**config.mk**
```make
export PLATFORM = ihp-sg13g2
export DESIGN_NAME = mc_ctrl_flat
export DESIGN_NICKNAME = d
export VERILOG_FILES = /design/src/rtl/mc_ctrl_pkg.sv /design/src/rtl/mc_ctrl_if.sv /design/src/rtl/mc_alu_dec.sv /design/src/rtl/mc_ctrl.sv /design/src/flat_wrapper.sv
export SDC_FILE = /design/constraint.sdc
export NUM_CORES = 1
export LEC_CHECK = 0
export CORE_MARGIN = 35
export CORE_UTILIZATION = 45
export CTS_CLUSTER_DIAMETER = 80
export CTS_CLUSTER_SIZE = 5
export DETAILED_ROUTE_END_ITERATION = 16
export DONT_BUFFER_PORTS = 1
export PLACE_DENSITY = 0.66
export SLEW_MARGIN = 20
export SYNTH_ARGS = -nofsm -noshare
export SYNTH_HDL_FRONTEND = slang
export SYNTH_HIERARCHICAL = 1
export SYNTH_SLANG_ARGS = --single-unit
```
**constraint.sdc**
```tcl
create_clock -name clk -period 2.8 [get_ports clk]
set_clock_uncertainty 0.2 [all_clocks]
set_input_delay 0.56 -clock clk [delete_from_list [all_inputs] [get_ports clk]]
set_output_delay 0.56 -clock clk [all_outputs]
set_load 0.1 [all_outputs]
```
**src/rtl/mc_ctrl_pkg.sv**
```systemverilog
// Purpose : shared encodings for the multi-cycle MIPS main controller
//           (FSM states, opcodes, R-type funct codes, alu operation codes).
// Latency : n/a (types, constants and pure decode helpers only).
// Backpressure: n/a.
package mc_ctrl_pkg;

  typedef enum logic [3:0] {
    S_FETCH  = 4'd0,
    S_DECODE = 4'd1,
    S_EXE_R  = 4'd2,
    S_WB_R   = 4'd3,
    S_EXE_I  = 4'd4,
    S_WB_I   = 4'd5,
    S_ADDR   = 4'd6,
    S_MEM_RD = 4'd7,
    S_MEM_WR = 4'd8,
    S_WB_LW  = 4'd9,
    S_BRANCH = 4'd10,
    S_JUMP   = 4'd11
  } state_t;

  typedef logic [3:0] alu_ctr_t;

  // Opcodes, ins[31:26]
  localparam logic [5:0] OP_R     = 6'b000000;
  localparam logic [5:0] OP_ORI   = 6'b001101;
  localparam logic [5:0] OP_ADDIU = 6'b001001;
  localparam logic [5:0] OP_LW    = 6'b100011;
  localparam logic [5:0] OP_SW    = 6'b101011;
  localparam logic [5:0] OP_BEQ   = 6'b000100;
  localparam logic [5:0] OP_J     = 6'b000010;

  // R-type funct, ins[5:0]
  localparam logic [5:0] FN_ADDU = 6'b100001;
  localparam logic [5:0] FN_SUBU = 6'b100011;
  localparam logic [5:0] FN_AND  = 6'b100100;
  localparam logic [5:0] FN_OR   = 6'b100101;
  localparam logic [5:0] FN_SLT  = 6'b101010;

  // alu operation codes
  localparam alu_ctr_t ALU_AND = 4'b0000;
  localparam alu_ctr_t ALU_OR  = 4'b0001;
  localparam alu_ctr_t ALU_ADD = 4'b0010;
  localparam alu_ctr_t ALU_SUB = 4'b0110;
  localparam alu_ctr_t ALU_SLT = 4'b0111;

  function automatic logic funct_ok(input logic [5:0] funct);
    logic ok;
    case (funct)
      FN_ADDU, FN_SUBU, FN_AND, FN_OR, FN_SLT: ok = 1'b1;
      default:                                 ok = 1'b0;
    endcase
    return ok;
  endfunction

  // State that follows DECODE. S_FETCH means the instruction is not
  // supported and must be dropped.
  function automatic state_t decode_next(input logic [5:0] op,
                                         input logic [5:0] funct);
    state_t s;
    case (op)
      OP_R:             s = funct_ok(funct) ? S_EXE_R : S_FETCH;
      OP_ORI, OP_ADDIU: s = S_EXE_I;
      OP_LW, OP_SW:     s = S_ADDR;
      OP_BEQ:           s = S_BRANCH;
      OP_J:             s = S_JUMP;
      default:          s = S_FETCH;
    endcase
    return s;
  endfunction

endpackage

```
**src/rtl/mc_ctrl_if.sv**
```systemverilog
// Purpose : controller <-> datapath bundle: instruction fields, status
//           flags, all control strobes and controller status.
// Latency : n/a (wiring only).  Backpressure: mem_ready stalls the controller.
// Ports   : master = controller (drives strobes), slave = datapath side.
interface mc_ctrl_if
  import mc_ctrl_pkg::*;
#(
  parameter int CNT_W = 32
) ();

  // datapath -> controller
  logic [5:0]       op;
  logic [5:0]       funct;
  logic             zero;
  logic             mem_ready;

  // controller -> datapath
  logic             irWr;
  logic             pcEn;
  logic             branch;
  logic             jump;
  logic             regDst;
  logic             aluSrc;
  logic             extOp;
  logic             regWr;
  logic             memWr;
  logic             memRd;
  logic             memtoReg;
  alu_ctr_t         aluCtr;
  logic             illegal;
  logic             timeout;
  logic [CNT_W-1:0] retired;

  modport master (
    input  op, funct, zero, mem_ready,
    output irWr, pcEn, branch, jump, regDst, aluSrc, extOp, regWr,
           memWr, memRd, memtoReg, aluCtr, illegal, timeout, retired
  );

  modport slave (
    output op, funct, zero, mem_ready,
    input  irWr, pcEn, branch, jump, regDst, aluSrc, extOp, regWr,
           memWr, memRd, memtoReg, aluCtr, illegal, timeout, retired
  );

endinterface

```
**src/rtl/mc_alu_dec.sv**
```systemverilog
// Purpose : alu operation decode from (latched) opcode and funct.
// Latency : combinational, 0 cycles.  Backpressure: none.
// Ports   : op, funct in; alu_ctr out (ADD for anything not listed).
module mc_alu_dec
  import mc_ctrl_pkg::*;
(
  input  logic [5:0] op,
  input  logic [5:0] funct,
  output alu_ctr_t   alu_ctr
);

  always_comb begin
    alu_ctr = ALU_ADD;
    case (op)
      OP_R: begin
        case (funct)
          FN_SUBU: alu_ctr = ALU_SUB;
          FN_AND:  alu_ctr = ALU_AND;
          FN_OR:   alu_ctr = ALU_OR;
          FN_SLT:  alu_ctr = ALU_SLT;
          default: alu_ctr = ALU_ADD;
        endcase
      end
      OP_ORI:  alu_ctr = ALU_OR;
      OP_BEQ:  alu_ctr = ALU_SUB;
      default: alu_ctr = ALU_ADD;  // ADDIU, LW/SW address, J
    endcase
  end

endmodule

```
**src/rtl/mc_ctrl.sv**
```systemverilog
// Purpose : multi-cycle MIPS main controller (FETCH/DECODE/EXE/MEM/WB),
//           retired-instruction counter, illegal and memory-timeout pulses.
// Latency : R/I/SW 4 cycles, LW 5, BEQ/J 3 (mem_ready high); illegal 2.
// Backpressure: MEM_RD/MEM_WR hold until mem_ready or the wait limit.
// Ports   : clk, rst (async, active high), bus (mc_ctrl_if.master).
module mc_ctrl
  import mc_ctrl_pkg::*;
#(
  parameter int CNT_W        = 32,
  parameter int MEM_WAIT_MAX = 15
) (
  input  logic       clk,
  input  logic       rst,
  mc_ctrl_if.master  bus
);

  localparam int WAIT_W = (MEM_WAIT_MAX > 1) ? $clog2(MEM_WAIT_MAX + 1) : 1;
  localparam bit WAIT_EN = (MEM_WAIT_MAX > 0);
  // Last permitted wait cycle: the access is abandoned when this cycle
  // also ends without mem_ready, so a MEM state lasts at most
  // MEM_WAIT_MAX cycles.
  localparam logic [WAIT_W-1:0] WAIT_LAST =
    WAIT_W'((MEM_WAIT_MAX > 0) ? (MEM_WAIT_MAX - 1) : 0);

  state_t            state_q, state_d;
  logic [5:0]        op_q, op_d;
  logic [5:0]        funct_q, funct_d;
  logic [WAIT_W-1:0] wait_cnt_q, wait_cnt_d;
  logic [CNT_W-1:0]  retired_q, retired_d;
  logic              illegal_q, illegal_d;
  logic              timeout_q, timeout_d;
  logic              retire;
  logic              mem_expire;
  alu_ctr_t          dec_alu;

  mc_alu_dec u_alu_dec (
    .op      (op_q),
    .funct   (funct_q),
    .alu_ctr (dec_alu)
  );

  // Next-state, latch and counter logic
  always_comb begin
    state_d    = state_q;
    op_d       = op_q;
    funct_d    = funct_q;
    wait_cnt_d = wait_cnt_q;
    retired_d  = retired_q;
    illegal_d  = 1'b0;
    timeout_d  = 1'b0;
    retire     = 1'b0;
    mem_expire = WAIT_EN && (wait_cnt_q == WAIT_LAST) && !bus.mem_ready;

    case (state_q)
      S_FETCH: state_d = S_DECODE;

      S_DECODE: begin
        op_d      = bus.op;
        funct_d   = bus.funct;
        state_d   = decode_next(bus.op, bus.funct);
        illegal_d = (decode_next(bus.op, bus.funct) == S_FETCH);
      end

      S_EXE_R: state_d = S_WB_R;
      S_EXE_I: state_d = S_WB_I;

      S_ADDR: begin
        state_d    = (op_q == OP_SW) ? S_MEM_WR : S_MEM_RD;
        wait_cnt_d = '0;
      end

      S_MEM_RD, S_MEM_WR: begin
        // mem_ready takes priority over an expiring wait limit
        if (bus.mem_ready) begin
          if (state_q == S_MEM_RD) begin
            state_d = S_WB_LW;
          end else begin
            state_d = S_FETCH;
            retire  = 1'b1;
          end
        end else if (mem_expire) begin
          state_d   = S_FETCH;
          timeout_d = 1'b1;
        end else if (WAIT_EN) begin
          wait_cnt_d = wait_cnt_q + WAIT_W'(1);
        end
      end

      S_WB_R, S_WB_I, S_WB_LW, S_BRANCH, S_JUMP: begin
        state_d = S_FETCH;
        retire  = 1'b1;
      end

      default: state_d = S_FETCH;
    endcase

    if (retire) begin
      retired_d = retired_q + CNT_W'(1);
    end
  end

  always_ff @(posedge clk or posedge rst) begin
    if (rst) begin
      state_q    <= S_FETCH;
      op_q       <= '0;
      funct_q    <= '0;
      wait_cnt_q <= '0;
      retired_q  <= '0;
      illegal_q  <= 1'b0;
      timeout_q  <= 1'b0;
    end else begin
      state_q    <= state_d;
      op_q       <= op_d;
      funct_q    <= funct_d;
      wait_cnt_q <= wait_cnt_d;
      retired_q  <= retired_d;
      illegal_q  <= illegal_d;
      timeout_q  <= timeout_d;
    end
  end

  // Moore strobes decoded from the state register and latched op/funct.
  // Gating with rst makes every strobe drop the moment rst rises, while
  // the FETCH strobes are already present in the first cycle after release.
  always_comb begin
    bus.irWr     = 1'b0;
    bus.pcEn     = 1'b0;
    bus.branch   = 1'b0;
    bus.jump     = 1'b0;
    bus.regDst   = 1'b0;
    bus.aluSrc   = 1'b0;
    bus.extOp    = 1'b0;
    bus.regWr    = 1'b0;
    bus.memWr    = 1'b0;
    bus.memRd    = 1'b0;
    bus.memtoReg = 1'b0;
    bus.aluCtr   = ALU_ADD;

    if (!rst) begin
      case (state_q)
        S_FETCH: begin
          bus.irWr = 1'b1;
          bus.pcEn = 1'b1;
        end
        S_EXE_R: begin
          bus.regDst = 1'b1;
          bus.aluCtr = dec_alu;
        end
        S_WB_R: begin
          bus.regDst = 1'b1;
          bus.regWr  = 1'b1;
          bus.aluCtr = dec_alu;
        end
        S_EXE_I: begin
          bus.aluSrc = 1'b1;
          bus.extOp  = (op_q == OP_ADDIU);
          bus.aluCtr = dec_alu;
        end
        S_WB_I: begin
          bus.aluSrc = 1'b1;
          bus.extOp  = (op_q == OP_ADDIU);
          bus.aluCtr = dec_alu;
          bus.regWr  = 1'b1;
        end
        S_ADDR: begin
          bus.aluSrc = 1'b1;
          bus.extOp  = 1'b1;
        end
        S_MEM_RD: begin
          bus.aluSrc = 1'b1;
          bus.extOp  = 1'b1;
          bus.memRd  = 1'b1;
        end
        S_MEM_WR: begin
          bus.aluSrc = 1'b1;
          bus.extOp  = 1'b1;
          bus.memWr  = 1'b1;
        end
        S_WB_LW: begin
          bus.memtoReg = 1'b1;
          bus.regWr    = 1'b1;
        end
        S_BRANCH: begin
          bus.branch = 1'b1;
          bus.aluCtr = ALU_SUB;
          bus.pcEn   = bus.zero;  // only input-dependent strobe
        end
        S_JUMP: begin
          bus.jump = 1'b1;
          bus.pcEn = 1'b1;
        end
        default: ;
      endcase
    end
  end

  assign bus.illegal = illegal_q;
  assign bus.timeout = timeout_q;
  assign bus.retired = retired_q;

endmodule

```
**src/flat_wrapper.sv**
```systemverilog
// flat-port wrapper written by rule: the top's interface ports become plain ports
module mc_ctrl_flat import mc_ctrl_pkg::*;
#(
  parameter int CNT_W        = 32,
  parameter int MEM_WAIT_MAX = 15
)
  (clk, rst, bus_op, bus_funct, bus_zero, bus_mem_ready, bus_irWr, bus_pcEn, bus_branch, bus_jump, bus_regDst, bus_aluSrc, bus_extOp, bus_regWr, bus_memWr, bus_memRd, bus_memtoReg, bus_aluCtr, bus_illegal, bus_timeout, bus_retired);
  mc_ctrl_if #(.CNT_W(CNT_W)) bus_i ();
  input  logic clk;
  input  logic rst;
  input wire logic [$bits(bus_i.op)-1:0] bus_op;
  input wire logic [$bits(bus_i.funct)-1:0] bus_funct;
  input wire logic [$bits(bus_i.zero)-1:0] bus_zero;
  input wire logic [$bits(bus_i.mem_ready)-1:0] bus_mem_ready;
  output wire logic [$bits(bus_i.irWr)-1:0] bus_irWr;
  output wire logic [$bits(bus_i.pcEn)-1:0] bus_pcEn;
  output wire logic [$bits(bus_i.branch)-1:0] bus_branch;
  output wire logic [$bits(bus_i.jump)-1:0] bus_jump;
  output wire logic [$bits(bus_i.regDst)-1:0] bus_regDst;
  output wire logic [$bits(bus_i.aluSrc)-1:0] bus_aluSrc;
  output wire logic [$bits(bus_i.extOp)-1:0] bus_extOp;
  output wire logic [$bits(bus_i.regWr)-1:0] bus_regWr;
  output wire logic [$bits(bus_i.memWr)-1:0] bus_memWr;
  output wire logic [$bits(bus_i.memRd)-1:0] bus_memRd;
  output wire logic [$bits(bus_i.memtoReg)-1:0] bus_memtoReg;
  output wire logic [$bits(bus_i.aluCtr)-1:0] bus_aluCtr;
  output wire logic [$bits(bus_i.illegal)-1:0] bus_illegal;
  output wire logic [$bits(bus_i.timeout)-1:0] bus_timeout;
  output wire logic [$bits(bus_i.retired)-1:0] bus_retired;
  assign bus_i.op = bus_op;
  assign bus_i.funct = bus_funct;
  assign bus_i.zero = bus_zero;
  assign bus_i.mem_ready = bus_mem_ready;
  assign bus_irWr = bus_i.irWr;
  assign bus_pcEn = bus_i.pcEn;
  assign bus_branch = bus_i.branch;
  assign bus_jump = bus_i.jump;
  assign bus_regDst = bus_i.regDst;
  assign bus_aluSrc = bus_i.aluSrc;
  assign bus_extOp = bus_i.extOp;
  assign bus_regWr = bus_i.regWr;
  assign bus_memWr = bus_i.memWr;
  assign bus_memRd = bus_i.memRd;
  assign bus_memtoReg = bus_i.memtoReg;
  assign bus_aluCtr = bus_i.aluCtr;
  assign bus_illegal = bus_i.illegal;
  assign bus_timeout = bus_i.timeout;
  assign bus_retired = bus_i.retired;
  mc_ctrl #(.CNT_W(CNT_W), .MEM_WAIT_MAX(MEM_WAIT_MAX)) u_core (.clk(clk), .rst(rst), .bus(bus_i));
endmodule
```
**ihp-sg13g2_excerpts/config.mk**
```make
# Some lines of ihp-sg13g2/config.mk
# A value set with ?= is a default, which the design's own settings replace.
export DONT_USE_CELLS += \
sg13g2_lgcp_1 \
sg13g2_sighold \
sg13g2_slgcp_1 \
sg13g2_dfrbp_2
export CORE_MARGIN ?= 17.5
export PLACE_DENSITY ?= 0.65
export MIN_ROUTING_LAYER    ?= Metal2
export MAX_ROUTING_LAYER    ?= Metal5
```
**ihp-sg13g2_excerpts/tech.lef**
```lef
# Some lines of ihp-sg13g2/lef/sg13g2_tech.lef
LAYER Metal2
  TYPE ROUTING ;
  DIRECTION VERTICAL ;
  PITCH 0.48 ;
  WIDTH 0.20 ;
END Metal2
LAYER Metal3
  TYPE ROUTING ;
  DIRECTION HORIZONTAL ;
  PITCH 0.42 ;
  WIDTH 0.20 ;
END Metal3
LAYER Metal4
  TYPE ROUTING ;
  DIRECTION VERTICAL ;
  PITCH 0.48 ;
  WIDTH 0.20 ;
END Metal4
LAYER Metal5
  TYPE ROUTING ;
  DIRECTION HORIZONTAL ;
  PITCH 0.42 ;
  WIDTH 0.20 ;
END Metal5
# Some lines of ihp-sg13g2/lef/sg13g2_stdcell.lef
SITE CoreSite
  CLASS CORE ;
  SIZE 0.48 BY 3.78 ;
END CoreSite
```
**ihp-sg13g2_excerpts/setRC.tcl**
```tcl
# Some lines of ihp-sg13g2/setRC.tcl
# kohm/um and pF/um, for estimates until the routed wires are extracted.
set_layer_rc -layer Metal2 -resistance 2.53519E-03 -capacitance 1.69121E-04
set_layer_rc -layer Metal3 -resistance 1.54329E-03 -capacitance 1.82832E-04
set_layer_rc -layer Metal4 -resistance 6.31424E-04 -capacitance 1.66454E-04
set_layer_rc -layer Metal5 -resistance 6.84051E-04 -capacitance 8.57431E-05
set_wire_rc -signal -resistance 2.07259E-03 -capacitance 1.73072E-04
set_wire_rc -clock -resistance 2.48603E-03 -capacitance 1.44812E-04
```
**ihp-sg13g2_excerpts/cells.lib**
```liberty
/* An excerpt, not the whole library; the values are those that the flow read. Cells: for some kinds
   of gate, the type with the most instances after synthesis of run 1. Some cells of the worst setup
   path after synthesis of run 1 are included. Delay tables are given for some arcs of that path,
   cut to the rows and columns near its slews and loads. Where several tables fit an arc's edges,
   the slowest sets its delay; tables that set no delay on this path are left out. Other cells,
   attributes and tables are omitted. */
/* ihp-sg13g2/lib/sg13g2_stdcell_typ_1p20V_25C.lib */
library (sg13g2_stdcell_typ_1p20V_25C) {
  delay_model : table_lookup;
  capacitive_load_unit (1,pf);
  leakage_power_unit : "1pW";
  time_unit : "1ns";
  voltage_unit : "1V";
  nom_temperature : 25;
  nom_voltage : 1.2;
  operating_conditions (sg13g2_stdcell_typ_1p20V_25C) {
    process : 1;
    temperature : 25;
    voltage : 1.2;
  }
  lu_table_template (TIMING_DELAY_7x7ds1) {
    variable_1 : input_net_transition;
    variable_2 : total_output_net_capacitance;
  }
  cell (sg13g2_a221oi_1) {
    area : 14.5152;
    pin (Y) {
      direction : "output";
      function : "!((A1*A2)+(B1*B2)+C1)";
      max_capacitance : 0.3;
      timing () {
        related_pin : "A2";
        timing_sense : negative_unate;
        timing_type : combinational;
        when : "(A1 * !B1 * !B2 * !C1)";
        cell_fall (TIMING_DELAY_7x7ds1) {
          index_1 ("1.263, 2.5074");
          index_2 ("0.001, 0.0234, 0.039");
          values ( \
            "0.266986, 0.505638, 0.619567", \
            "0.356952, 0.690319, 0.850505" \
          );
        }
      }
    }
    pin (A1) {
      direction : "input";
      capacitance : 0.00296655;
      rise_capacitance : 0.00294125;
      fall_capacitance : 0.00299185;
    }
    pin (A2) {
      direction : "input";
      capacitance : 0.00300247;
      rise_capacitance : 0.00305076;
      fall_capacitance : 0.00295419;
    }
    pin (B1) {
      direction : "input";
      capacitance : 0.00292453;
      rise_capacitance : 0.00291621;
      fall_capacitance : 0.00293285;
    }
    pin (B2) {
      direction : "input";
      capacitance : 0.00302059;
      rise_capacitance : 0.00308525;
      fall_capacitance : 0.00295594;
    }
    pin (C1) {
      direction : "input";
      capacitance : 0.0028559;
      rise_capacitance : 0.00293337;
      fall_capacitance : 0.00277843;
    }
  }
  cell (sg13g2_dfrbpq_1) {
    area : 48.9888;
    cell_leakage_power : 510.516;
    pin (Q) {
      direction : "output";
      function : "IQ";
      max_capacitance : 0.3;
    }
    pin (CLK) {
      direction : "input";
      capacitance : 0.00276968;
      rise_capacitance : 0.00296935;
      fall_capacitance : 0.00253673;
    }
    pin (D) {
      direction : "input";
      capacitance : 0.00141962;
      rise_capacitance : 0.00140953;
      fall_capacitance : 0.00142972;
    }
    pin (RESET_B) {
      direction : "input";
      capacitance : 0.00508666;
      rise_capacitance : 0.00509659;
      fall_capacitance : 0.00507838;
    }
    ff (IQ,IQN) {
      clear : "RESET_B'";
      clocked_on : "CLK";
      next_state : "D";
    }
  }
  cell (sg13g2_inv_1) {
    area : 5.4432;
    pin (Y) {
      direction : "output";
      function : "!(A)";
      max_capacitance : 0.3;
      timing () {
        related_pin : "A";
        timing_sense : negative_unate;
        timing_type : combinational;
        cell_rise (TIMING_DELAY_7x7ds1) {
          index_1 ("0.0186, 0.0966, 0.174, 0.3294");
          index_2 ("0.0648, 0.108, 0.18, 0.3");
          values ( \
            "0.199515, 0.318905, 0.518173, 0.849492", \
            "0.243951, 0.363448, 0.563548, 0.894211", \
            "0.285953, 0.405855, 0.604919, 0.93662", \
            "0.363301, 0.491278, 0.693125, 1.02497" \
          );
        }
      }
    }
    pin (A) {
      direction : "input";
      capacitance : 0.00286745;
      rise_capacitance : 0.0029192;
      fall_capacitance : 0.00281571;
    }
  }
  cell (sg13g2_nand2_1) {
    area : 7.2576;
    cell_leakage_power : 81.2456;
    pin (Y) {
      direction : "output";
      function : "!(A*B)";
      max_capacitance : 0.3;
      timing () {
        related_pin : "B";
        timing_sense : negative_unate;
        timing_type : combinational;
        cell_fall (TIMING_DELAY_7x7ds1) {
          index_1 ("0.3294, 0.6408, 1.263");
          index_2 ("0.001, 0.0234");
          values ( \
            "0.0923331, 0.247586", \
            "0.116725, 0.327295", \
            "0.151386, 0.445147" \
          );
        }
      }
    }
    pin (A) {
      direction : "input";
      capacitance : 0.00288593;
      rise_capacitance : 0.00292764;
      fall_capacitance : 0.00284422;
    }
    pin (B) {
      direction : "input";
      capacitance : 0.00297812;
      rise_capacitance : 0.00309603;
      fall_capacitance : 0.0028602;
    }
  }
  cell (sg13g2_nor2_1) {
    area : 7.2576;
    cell_leakage_power : 82.9235;
    pin (Y) {
      direction : "output";
      function : "!(A+B)";
      max_capacitance : 0.3;
    }
    pin (A) {
      direction : "input";
      capacitance : 0.00304068;
      rise_capacitance : 0.00301218;
      fall_capacitance : 0.00306918;
    }
    pin (B) {
      direction : "input";
      capacitance : 0.00291906;
      rise_capacitance : 0.00299277;
      fall_capacitance : 0.00284534;
    }
  }
  cell (sg13g2_nor3_1) {
    area : 9.072;
    pin (Y) {
      direction : "output";
      function : "!(A+B+C)";
      max_capacitance : 0.3;
      timing () {
        related_pin : "C";
        timing_sense : negative_unate;
        timing_type : combinational;
        cell_rise (TIMING_DELAY_7x7ds1) {
          index_1 ("0.174, 0.3294");
          index_2 ("0.039, 0.0648, 0.108");
          values ( \
            "0.452484, 0.678887, 1.0568", \
            "0.516709, 0.74326, 1.12112" \
          );
        }
      }
    }
    pin (A) {
      direction : "input";
      capacitance : 0.00301098;
      rise_capacitance : 0.00297013;
      fall_capacitance : 0.00305182;
    }
    pin (B) {
      direction : "input";
      capacitance : 0.00302226;
      rise_capacitance : 0.00301265;
      fall_capacitance : 0.00303188;
    }
    pin (C) {
      direction : "input";
      capacitance : 0.00289876;
      rise_capacitance : 0.00297618;
      fall_capacitance : 0.00282134;
    }
  }
  cell (sg13g2_xnor2_1) {
    area : 14.5152;
    cell_leakage_power : 194.767;
    pin (Y) {
      direction : "output";
      function : "!(A^B)";
      max_capacitance : 0.3;
    }
    pin (A) {
      direction : "input";
      capacitance : 0.00562179;
      rise_capacitance : 0.00565498;
      fall_capacitance : 0.0055886;
    }
    pin (B) {
      direction : "input";
      capacitance : 0.00508831;
      rise_capacitance : 0.00510961;
      fall_capacitance : 0.00506701;
    }
  }
}
```
### Use of the excerpt's cells after synthesis of run 1

Cells by type:

| cell type | number | total area (µm²) |
|---|---|---|
| dfrbpq_1 | 54 | 2,645.4 |
| xnor2_1 | 27 | 391.9 |
| nand2_1 | 22 | 159.7 |
| nor2_1 | 19 | 137.9 |
| inv_1 | 11 | 59.9 |
| nor3_1 | 10 | 90.7 |
| a221oi_1 | 1 | 14.5 |
| types not in the excerpt (26) | 156 | 1,765.3 |
| total | 300 | 5,265.2 |

### Worst setup path after synthesis of run 1, arc by arc

No wires, ideal clock.

| start of the path | value |
|---|---|
| path kind | input to output |
| arrival at the input port | 0.5600 ns |

Arc by arc:

| cell type | timing arc | edge in and out | input slew (ns) | load capacitance (pF) | cell delay (ns) | output arrival (ns) |
|---|---|---|---|---|---|---|
| inv_1 | A to Y | fall to rise | 0.0000 | 0.2841 | 0.7950 | 1.3550 |
| nand2_1 | B to Y | rise to fall | 1.1479 | 0.0085 | 0.2383 | 1.5933 |
| nor3_1 | C to Y | fall to rise | 0.1890 | 0.1058 | 1.0433 | 2.6366 |
| a221oi_1 | A2 to Y | rise to fall | 1.3162 | 0.0028 | 0.2905 | 2.9271 |
| inv_1 | A to Y | fall to rise | 0.2440 | 0.1000 | 0.4214 | 3.3486 |

| at the end point | value |
|---|---|
| arrival time | 3.3486 ns |
| required time | 2.0400 ns |
| path slack | -1.3086 ns |

==> results of run 1 <==
==> worst max path at each step <==
| stage | cells past startpoint | startpoint | to | slack, ps |
|---|---|---|---|---|
| after CTS | 5 | u_core/state_q[1] | bus_branch | 490 |
| after global placement | 5 | rst | bus_branch | 600 |
| after global routing | 5 | u_core/state_q[1] | bus_branch | 380 |
| final | 5 | u_core/state_q[1] | bus_branch | 510 |
| after detailed placement | 5 | rst | bus_branch | 550 |
| after floorplan | 5 | rst | bus_pcEn | -40 |
==> layout make-up <==
cell class	instances	area, µm²
clock buffer	9	131
inverter	11	65.3
fill	596	5320
multi-input combinational	225	2490
tie	1	7.26
clock inverter	2	10.9
sequential	54	2650
timing repair buffer	38	347
==> power by group through the flow <==
stage	logic (µW)	registers (µW)	clock network [µW]
6_report	539	1390	281
5_1_grt	580	1400	324
4_1_cts	542	1390	295
3_5_place_dp	542	1400	0
3_3_place_gp	536	1400	0
2_1_floorplan	374	1450	0
==> cells by family (layout without fill, tap and decap cells) <==
logic type | Yosys count | in the layout | share of synthesized area [%]
and+or+nand+nor | 139 | 139 | 25.3
DFF | 54 | 54 | 50.2
AOI/OAI and AO/OA | 40 | 40 | 7.85
xor gates and xnor gates | 35 | 35 | 9.65
buffers and inverters | 20 | 60 | 3.07
muxes | 11 | 11 | 3.79
other | 1 | 1 | 0.138
==> metrics by stage <==
stage          power (µW)  utilization [%]  area (µm²)  setup TNS (ps)
6_report             2210             51.7        5700               0
2_1_floorplan        1820                -        5310           -39.7
3_5_place_dp         1940             50.4        5560               0
5_1_grt              2310             51.7        5700               0
3_3_place_gp         1940             50.4        5560               0
4_1_cts              2230             51.7        5700               0
==> registers in the layout, indices dropped and copies added (netlist names) <==
| name | cells |
|---|---|
| u_core/bus.retired | 32 |
| u_core/funct_q | 6 |
| u_core/op_q | 6 |
| u_core/state_q | 4 |
| u_core/wait_cnt_q | 4 |
| u_core/bus.illegal | 1 |
| u_core/bus.timeout | 1 |
==> critical path, cell delays in order, from the launching register on <==
cell and delay [ps]:
dfrbpq_1 200, buf_1 150, buf_1 220, nand2_1 160
nor3_2 160, buf_1 380
==> Yosys cell counts (all sizes together) <==
cell type	count	area, µm²
or2	6	54.4
nand3b	1	12.7
tielo	1	7.26
and4	5	72.6
nor2	19	138
inv	11	59.9
o21ai	12	109
nor3	10	90.7
nand3	18	163
buf	9	102
a22oi	4	43.4
a21oi	14	132
xnor2	27	392
a21o	9	114
dfrbpq	54	2650
nand4	11	120
nand2	23	171
and3	3	38.1
mux2	11	200
or3	1	12.7
nor4	12	174
a221oi	1	14.5
nand2b	8	78.0
nor2b	6	54.4
and2	15	136
xor2	8	116
or4	1	14.5
==> per-layer routing <==
layer   track usage [%]  vias up  share of wire (%)
Metal4                0        0                1.9
Metal3             7.74       26                 49
Metal2             10.3     1001                 49
Metal5                0        -                  0
Metal1                -     1168                  -
==> results.txt, run 1 <==
status = completed
Synth Area per Inst = 17.6 µm²
R2R Path End = u_core/bus.retired[27]
cells on worst reg2reg path = 5
highest clock rate = 437 MHz
Place WS = 554 ps
cts bufs inserted = 9
share of layout cells above drive strength 1 = 7.94%
PostCTS Resize Cnt = 0
worst skew pair latency = 240 ps
minimum clock period = 2290 ps
CTS tree = done
setup bufs post-CTS = 0
Mapped Area = 5270 µm²
Syn Nets = 316
starting density of the core = 47.8%
Die Area = 31700 µm²
Metal2 WL = 5100 µm
clock tree buffer depth = 2
Combinational Power Share = 24.4%
initial antenna violation count = 0
data required time of the worst path = 2040 ps
clock sink total = 54
min-delay src = u_core/funct_q[4]
Initial DRC Count = 143
crit path max fanout = 8
Vias/cell = 6.46
first-pass GRT wire length = 15600 µm
Metal4 wire length = 202 µm
Worst Path Arrival = 1530 ps
Cell Rows = 27
WL/cell = 30.5 µm
final WL = 10400 µm
RSZ-0062 raised after global routing = no
CTS root buffer = buf_4
sequential share of power = 62.8%
vias in the first global route = 2262
NetSw = 632 µW
clock power share = 12.8%
HP Class = reg2reg
post-synthesis sequential area ratio = 50.2%
Die W = 178 µm
fin. max-slew vios = 0
commonest non-fill, non-tap cell in the layout = dfrbpq_1
drt first pass iters = 4
Finished Layout Cells = 340
largest net degree at the start of global routing = 9
Tapcells = 0
Overall Global Routing Usage = 4.45%
routed via count = 2195
CP endpoint kind = primary output
IO buf count = 0
Metal3 WL = 5070 µm
switching share of power = 28.6%
Final Hold Violating Endpoints = 0
RR Startpoint = u_core/bus.retired[7]
Die Y = 178 µm
crit share post-route = 81.7%
Final nets = 356
P&R area growth vs syn = 8.24%
max-cap violation count = 0
worst-margin pin slew = 519 ps
Final HPWL DP = 8490 µm
H-tree Lvls = 3
R2R setup slack = 840 ps
#FFs+latches synth = 54
Core Footprint = 11000 µm²
num ports = 65
PwrDens = 387 nW/µm²
clock-pin transition on the worst setup and hold timing paths = 50 ps
hold depth = 1
setup violators final = 0
Detail Route Antenna Nets = 0
worst hold margin = 120 ps
Leak = 0.365 µW
Setup crit start kind = flip-flop
Cell Int Power = 1570 µW
Unique masters post-synth = 33
drc violations = 0
YS warnings = 5
dpl cells = 329
slew margin rel. = 79.3%
Syn Inst Count = 300
most frequent cells in the layout = dfrbpq_1 (54), buf_1 (33), xnor2_1 (27)
Final WS setup = 512 ps
Worst Hold End = u_core/funct_q[4]
critical path type = reg2out
Overflow after GRT = 0
max-fanout violation count = 0
number of antenna diodes = 0
RePlAce Congestion = 0.539
CTS Hold Bufs = 0
Peak VDD IR = 0.00497 V
(Power assumes the default switching activity.)
==> run 2, diff against run 1 <==
Settings changed: ABC_AREA set to 1, PLACE_DENSITY 0.66 to 0.68.
Clock period 2.8 ns to 1.85 ns, I/O delays scaled along.
==> run 2 against run 1 <==
Compared with the run above: via count is 12% higher; highest routed layer unchanged; wire length is 5.5% higher; final area is 8.4% higher; cell count is 26% higher; global-route usage is 0.12 points higher.
==> results.txt, run 2 <==
status = completed
Final Hold Violating Endpoints = 0 (unchanged)
Worst Path Arrival = 1740 ps (+210 ps)
slowest cell delay on critical path = 200 ps (-180 ps)
num ports = 65 (unchanged)
cells on worst reg2reg path = 11 (+6)
#FFs+latches synth = 54 (unchanged)
Cell Rows = 27 (unchanged)
clock sink total = 54 (unchanged)
RePlAce Congestion = 0.525 (-2.6%)
hold depth = 2 (+1)
cell family with most CP delay = simple AND/OR/NAND/NOR gates
Final HPWL DP = 8930 µm (+5.2%)
worst path cell trace = nand2_2, nor2_2, nand4_1, nor3_2, nand4_1, nor3_1, nand4_1, nor2_1, nand3_1, nand2_1, nand2_1
Synth area leader = dfrbpq_1
most common cell type on the critical path = nand4_1
data required time of the worst path = 1770 ps (-270 ps)
RR Startpoint = u_core/bus.retired[0]
WL/cell = 25.5 µm (-16%)
vias in the first global route = 2399 (+6.1%)
max-cap violation count = 0 (unchanged)
CP max-delay cell = dfrbpq_2
first-pass GRT wire length = 16100 µm (+3.1%)
min-delay src = bus_op[3]
RSZ-0062 raised after global routing = yes
Peak VDD IR = 0.00828 V (+67%)
crit path max fanout = 3 (-5)
drt first pass iters = 4 (unchanged)
drc violations = 0 (unchanged)
Vias/cell = 5.71 (-12%)
setup violators final = 0 (unchanged)
slew margin rel. = 65.6% (-14 points)
HP Class = in2reg
share of layout cells above drive strength 1 = 19.1% (+11 points)
largest net degree at the start of global routing = 9 (unchanged)
Mapped Area = 5130 µm² (-2.6%)
most frequent cells in the layout = buf_1 (71), inv_1 (51), dfrbpq_1 (41)
initial antenna violation count = 0 (unchanged)
Initial DRC Count = 119 (-17%)
Setup crit start kind = flip-flop
CTS tree = done
crit share post-route = 98.3%
routed via count = 2449 (+12%)
Buf/Inv on CP = 0 (-3)
Worst Hold End = u_core/op_q[3]
Design Area, Final = 6180 µm² (+8.4%)
most frequent cells after synthesis = dfrbpq_1 (54), inv_1 (52), nand2_1 (40)
Core Footprint = 10900 µm² (-1.3%)
critical path type = reg2reg
Leak = 0.324 µW (-11%)
Syn Nets = 351 (+11%)
P&R area growth vs syn = 20.5%
worst hold margin = 48.4 ps (-71.2 ps)
Syn Inst Count = 335 (+12%)
IO buf count = 0 (unchanged)
max-fanout violation count = 0 (unchanged)
Die Area = 31200 µm² (-1.6%)
fin. max-slew vios = 0 (unchanged)
clock-pin transition on the worst setup and hold timing paths = 50 ps (about the same)
cts bufs inserted = 9 (unchanged)
Synth top area share = 51.6% (+1.4 points)
Tapcells = 0 (unchanged)
PwrDens = 562 nW/µm² (+45%)
Overall Global Routing Usage = 4.57% (+0.12 points)
max FFs per register = 32 (unchanged)
starting density of the core = 47.1% (-0.62 points)
cell with the most instances after synthesis = dfrbpq_1
Synth Area per Inst = 15.3 µm² (-13%)
Die W = 177 µm (-0.80%)
post-synthesis sequential area ratio = 51.6% (+1.4 points)
final WL = 10900 µm (+5.5%)
highest clock rate = 550 MHz
number of antenna diodes = 0 (unchanged)
placed cell area = 5800 µm² (+4.4%)
worst-margin pin slew = 862 ps (+342 ps)
H-tree Lvls = 3 (unchanged)
CTS Hold Bufs = 0 (unchanged)
Synth area leaders = dfrbpq_1 (52%), nand2_1 (5.7%), inv_1 (5.5%), nor2_1 (4.8%), xnor2_1 (4.2%)
Overflow after GRT = 0 (unchanged)
Top FF cell, synth = dfrbpq_1
Unique masters post-synth = 27 (-18%)
R2R Path End = u_core/bus.retired[31]
YS warnings = 5 (unchanged)
clock tree buffer depth = 2 (unchanged)
minimum clock period = 1820 ps
commonest non-fill, non-tap cell in the layout = buf_1
worst skew pair latency = 240 ps (about the same)
R2R setup slack = 30 ps (-810 ps)
Die Y = 177 µm (-0.80%)
Final nets = 440 (+24%)
CP endpoint kind = flip-flop
Detail Route Antenna Nets = 0 (unchanged)
CTS root buffer = buf_4
## run 2: cell count changes after synthesis, moves of 5 or more
cell / change
nand2_1: +18
o21ai_1: +5
mux2_1: -7
nor2_2: +6
and2_1: -14
xnor2_1: -12
or2_1: -6
nor4_1: -5
inv_1: +41
and4_1: -5
nand2_2: +5
nor2_1: +15
a21o_1: -7
## run 2: worst max path at each step
stage                               start                      to  depth (start not counted)
finish              u_core/bus.retired[0]  u_core/bus.retired[31]                         11
floorplan           u_core/bus.retired[4]  u_core/bus.retired[23]                         10
global route            u_core/state_q[2]  u_core/bus.retired[23]                         14
CTS                 u_core/bus.retired[9]  u_core/bus.retired[31]                          8
detailed placement  u_core/bus.retired[9]  u_core/bus.retired[31]                          8
global placement    u_core/bus.retired[9]  u_core/bus.retired[31]                          8
## run 2: area by class of cell
class	instances	area, µm²
Inverter	56	328
Clock inverter	2	10.9
Sequential cell	54	2670
Tie cell	1	7.26
Clock buffer	14	167
Timing Repair Buffer	82	775
Fill cell	602	4700
Multi-Input combinational cell	220	2220
## run 2: timing repair
item | 4_1_cts | 5_1_grt
pin swaps | 0 | 17
resized for setup | 1 | 14
setup buffers | 0 | 19
setup endpoints to repair | 1 | 15
## run 2: logic make-up (layout without fill, tap and decap cells)
| kind of cell | Yosys count | count (layout) | share of synthesized area [%] |
|---|---|---|---|
| flip-flops | 54 | 54 | 51.6 |
| other | 1 | 1 | 0.142 |
| XOR/XNOR | 23 | 23 | 6.51 |
| buffers and inverters | 60 | 154 | 6.65 |
| multiplexers | 4 | 4 | 1.42 |
| AO/OA/AOI/OAI | 37 | 37 | 6.72 |
| AND/OR/NAND/NOR | 156 | 156 | 27.0 |
## run 2: per-stage QoR
| stage | setup slack, ps | total power [µW] | TNS (ps) | util, % | instances |
|---|---|---|---|---|---|
| 6_report | 31.1 | 3470 | 0 | 56.8 | 429 |
| 4_1_cts | 2.30 | 3440 | 0 | 55.0 | 410 |
| 3_3_place_gp | 123 | 2950 | 0 | 53.3 | 394 |
| 5_1_grt | -87.1 | 3630 | -582 | 56.8 | 429 |
| 3_5_place_dp | 13.2 | 2980 | 0 | 53.3 | 394 |
| 2_1_floorplan | -95.9 | 2740 | -413 | - | 335 |
## run 2: routing by layer
layer	GRT usage, %	vias to the layer above	share of wire [%]	wire, µm
Metal3	7.64	46	45	4900
Metal5	0	-	0	0
Metal1	-	1313	-	-
Metal2	11.0	1090	54	5910
Metal4	0	0	1.3	145
## run 2: worst register-to-register path: stages (launching register included)
cell and delay [ps]:
dfrbpq_2 200, nand2_2 70, nor2_2 60, nand4_1 160, nor3_2 160, nand4_1 160
nor3_1 130, nand4_1 200, nor2_1 120, nand3_1 80, nand2_1 80, nand2_1 70
## run 2: power by group
group	internal, µW	switching [µW]	total [µW]
Clock	213	256	469
Combinational	307	609	916
Sequential	1900	187	2090
==> run 3, diff against run 2 <==
Settings changed: CORE_UTILIZATION 45 to 56, PLACE_DENSITY 0.68 to 0.82.
==> run 3 against run 2 <==
Compared with the run above: die area shrank 12%; worst hold slack better by 5.9 ps; worst setup slack better by 45 ps; wire length shrank 1.0%; non-clock buffer count is 10 lower; first-iteration DRC count increased by 54%; sequential power about the same; via count rose by 1.4%; critical endpoint unchanged; largest power group unchanged.
==> results.txt, run 3 (synthesis gave the netlist of run 2 again) <==
largest net degree at the start of global routing = 9 (unchanged)
clock power share = 13.5% (about the same)
num ports = 65 (unchanged)
crit path max fanout = 3 (unchanged)
RePlAce Congestion = 0.524 (-0.32%)
cts bufs inserted = 9 (unchanged)
worst skew pair latency = 230 ps (about the same)
commonest non-fill, non-tap cell in the layout = buf_1
fin. max-slew vios = 0 (unchanged)
status = completed
max FFs per register = 32 (unchanged)
PwrDens = 564 nW/µm² (+0.31%)
Vias/cell = 5.93 (+3.8%)
Cell Rows = 24 (-11%)
Metal4 wire length = 366 µm (+150%)
Final WS setup = 76.4 ps (+45.3 ps)
switching share of power = 29.9% (-0.43 points)
clock sink total = 54 (unchanged)
data required time of the worst path = 1770 ps (about the same)
Core Footprint = 8670 µm² (-20%)
worst path cell trace = buf_1, nand4_1, nor3_1, nand4_1, buf_2, nor3_2, nand3_1, nand2_1
Final Hold Violating Endpoints = 0 (unchanged)
Peak VDD IR = 0.00747 V (-9.8%)
CTS tree = done
post-layout util = 70.2% (+13 points)
starting density of the core = 59.2% (+12 points)
RR Startpoint = u_core/bus.retired[11]
Combinational Power Share = 26.0% (-0.4 points)
slew margin rel. = 66.0% (+0.33 points)
WL/cell = 25.9 µm (+1.4%)
Die Y = 166 µm (-6.3%)
CP max-delay cell = buf_1
Final HPWL DP = 8920 µm (about the same)
Metal3 WL = 4530 µm (-7.5%)
Place WS = 69.3 ps (+56.1 ps)
worst-margin pin slew = 853 ps (-8.36 ps)
Final nets = 430 (-2.3%)
minimum clock period = 1770 ps (-45.3 ps)
Critical path origin = u_core/bus.retired[11]
RSZ-0062 raised after global routing = yes
Die Area = 27500 µm² (-12%)
Tapcells = 0 (unchanged)
first-pass GRT wire length = 16100 µm (+0.22%)
Detail Route Antenna Nets = 0 (unchanged)
Setup crit start kind = flip-flop
max layer used = Metal4
CP endpoint kind = flip-flop
Worst Path Arrival = 1690 ps (-50 ps)
Overall Global Routing Usage = 5.14% (+0.56 points)
HP Class = in2reg
final WL = 10800 µm (-1.0%)
Metal2 WL = 5940 µm (+0.63%)
most frequent cells in the layout = buf_1 (61), inv_1 (52), dfrbpq_1 (41)
initial antenna violation count = 0 (unchanged)
sequential share of power = 60.6% (+0.5 points)
Buf/Inv on CP = 2 (+2)
max-cap violation count = 0 (unchanged)
clock tree buffer depth = 2 (unchanged)
Initial DRC Count = 183 (+54%)
clock-pin transition on the worst setup and hold timing paths = 50 ps (about the same)
min-delay src = bus_op[3]
Die W = 166 µm (-6.3%)
P&R area growth vs syn = 18.6%
highest clock rate = 564 MHz (+2.6%)
cell family with most CP delay = simple AND/OR/NAND/NOR gates
drt first pass iters = 4 (unchanged)
Overflow after GRT = 0 (unchanged)
number of antenna diodes = 0 (unchanged)
vias in the first global route = 2359 (-1.7%)
critical path type = reg2reg
max-fanout violation count = 0 (unchanged)
crit share post-route = 95.9% (-2.4 points)
CTS root buffer = buf_4
routed via count = 2484 (+1.4%)
drc violations = 0 (unchanged)
NetSw = 1020 µW (-2.7%)
fillcell total = 406 (-33%)
Leak = 0.198 µW (-39%)
Cell Int Power = 2400 µW (-0.70%)
IO buf count = 0 (unchanged)
slowest cell delay on critical path = 370 ps (+170 ps)
H-tree Lvls = 3 (unchanged)
share of layout cells above drive strength 1 = 18.4% (-0.74 points)
most common cell type on the critical path = nand4_1
setup violators final = 0 (unchanged)
-- run 3: final timing paths --
kind                                                to  slack [ps]  cells after the start
max in group asynchronous       u_core/bus.retired[11]         870                      3
min in group asynchronous            u_core/state_q[0]          70                      1
worst min register to register   u_core/bus.retired[6]          90                      1
worst max-delay path            u_core/bus.retired[31]          80                      8
worst min-delay path                    u_core/op_q[3]          50                      2
worst max register to register  u_core/bus.retired[31]          80                      8
-- run 3: final cells by class --
type / count / area, µm² / area share (%)
clock buffer: 14 / 167 / 2.75
timing repair buffer: 72 / 693 / 11.4
multi-input combinational: 220 / 2210 / 36.3
tie: 1 / 7.26 / 0.119
sequential: 54 / 2670 / 43.9
clock inverter: 2 / 10.9 / 0.179
inverter: 56 / 327 / 5.37
-- run 3: layer usage --
metal,vias to the layer above,track usage [%]
Metal1,1297,-
Metal2,1111,13.5
Metal3,76,7.68
Metal4,0,0
Metal5,-,0
-- run 3: what timing repair did --
| action | CTS | global route |
|---|---|---|
| resized for setup | 2 | 6 |
| pin swaps | 0 | 10 |
| gates cloned | 0 | 0 |
| setup buffers | 0 | 9 |
| hold buffers | 0 | 0 |
| endpoints found under the setup margin | 1 | 13 |
-- run 3: worst register-to-register path: stages (launching register included) --
cell	delay, ps
dfrbpq_2	190
buf_1	370
nand4_1	220
nor3_1	130
nand4_1	100
buf_2	110
nor3_2	150
nand3_1	130
nand2_1	60
-- run 3: through the flow --
step	power (µW)	hold slack (ps)	instances	cell area (µm²)	TNS [ps]
after floorplan	2740	76.1	335	5220	-413
after global placement	2940	75.2	394	5800	0
after detailed placement	2980	81.1	394	5800	0
after CTS	3430	42.7	410	5990	0
after global routing	3580	33.1	419	6080	-91.3
final	3430	54.4	419	6080	0
-- run 3: power by group through the flow --
stage          registers (µW)  logic (µW)  clock network, µW
4_1_cts                  2080         883                474
3_3_place_gp             2080         857                  0
6_report                 2080         890                461
2_1_floorplan            2220         522                  0
3_5_place_dp             2100         879                  0
5_1_grt                  2100         967                518
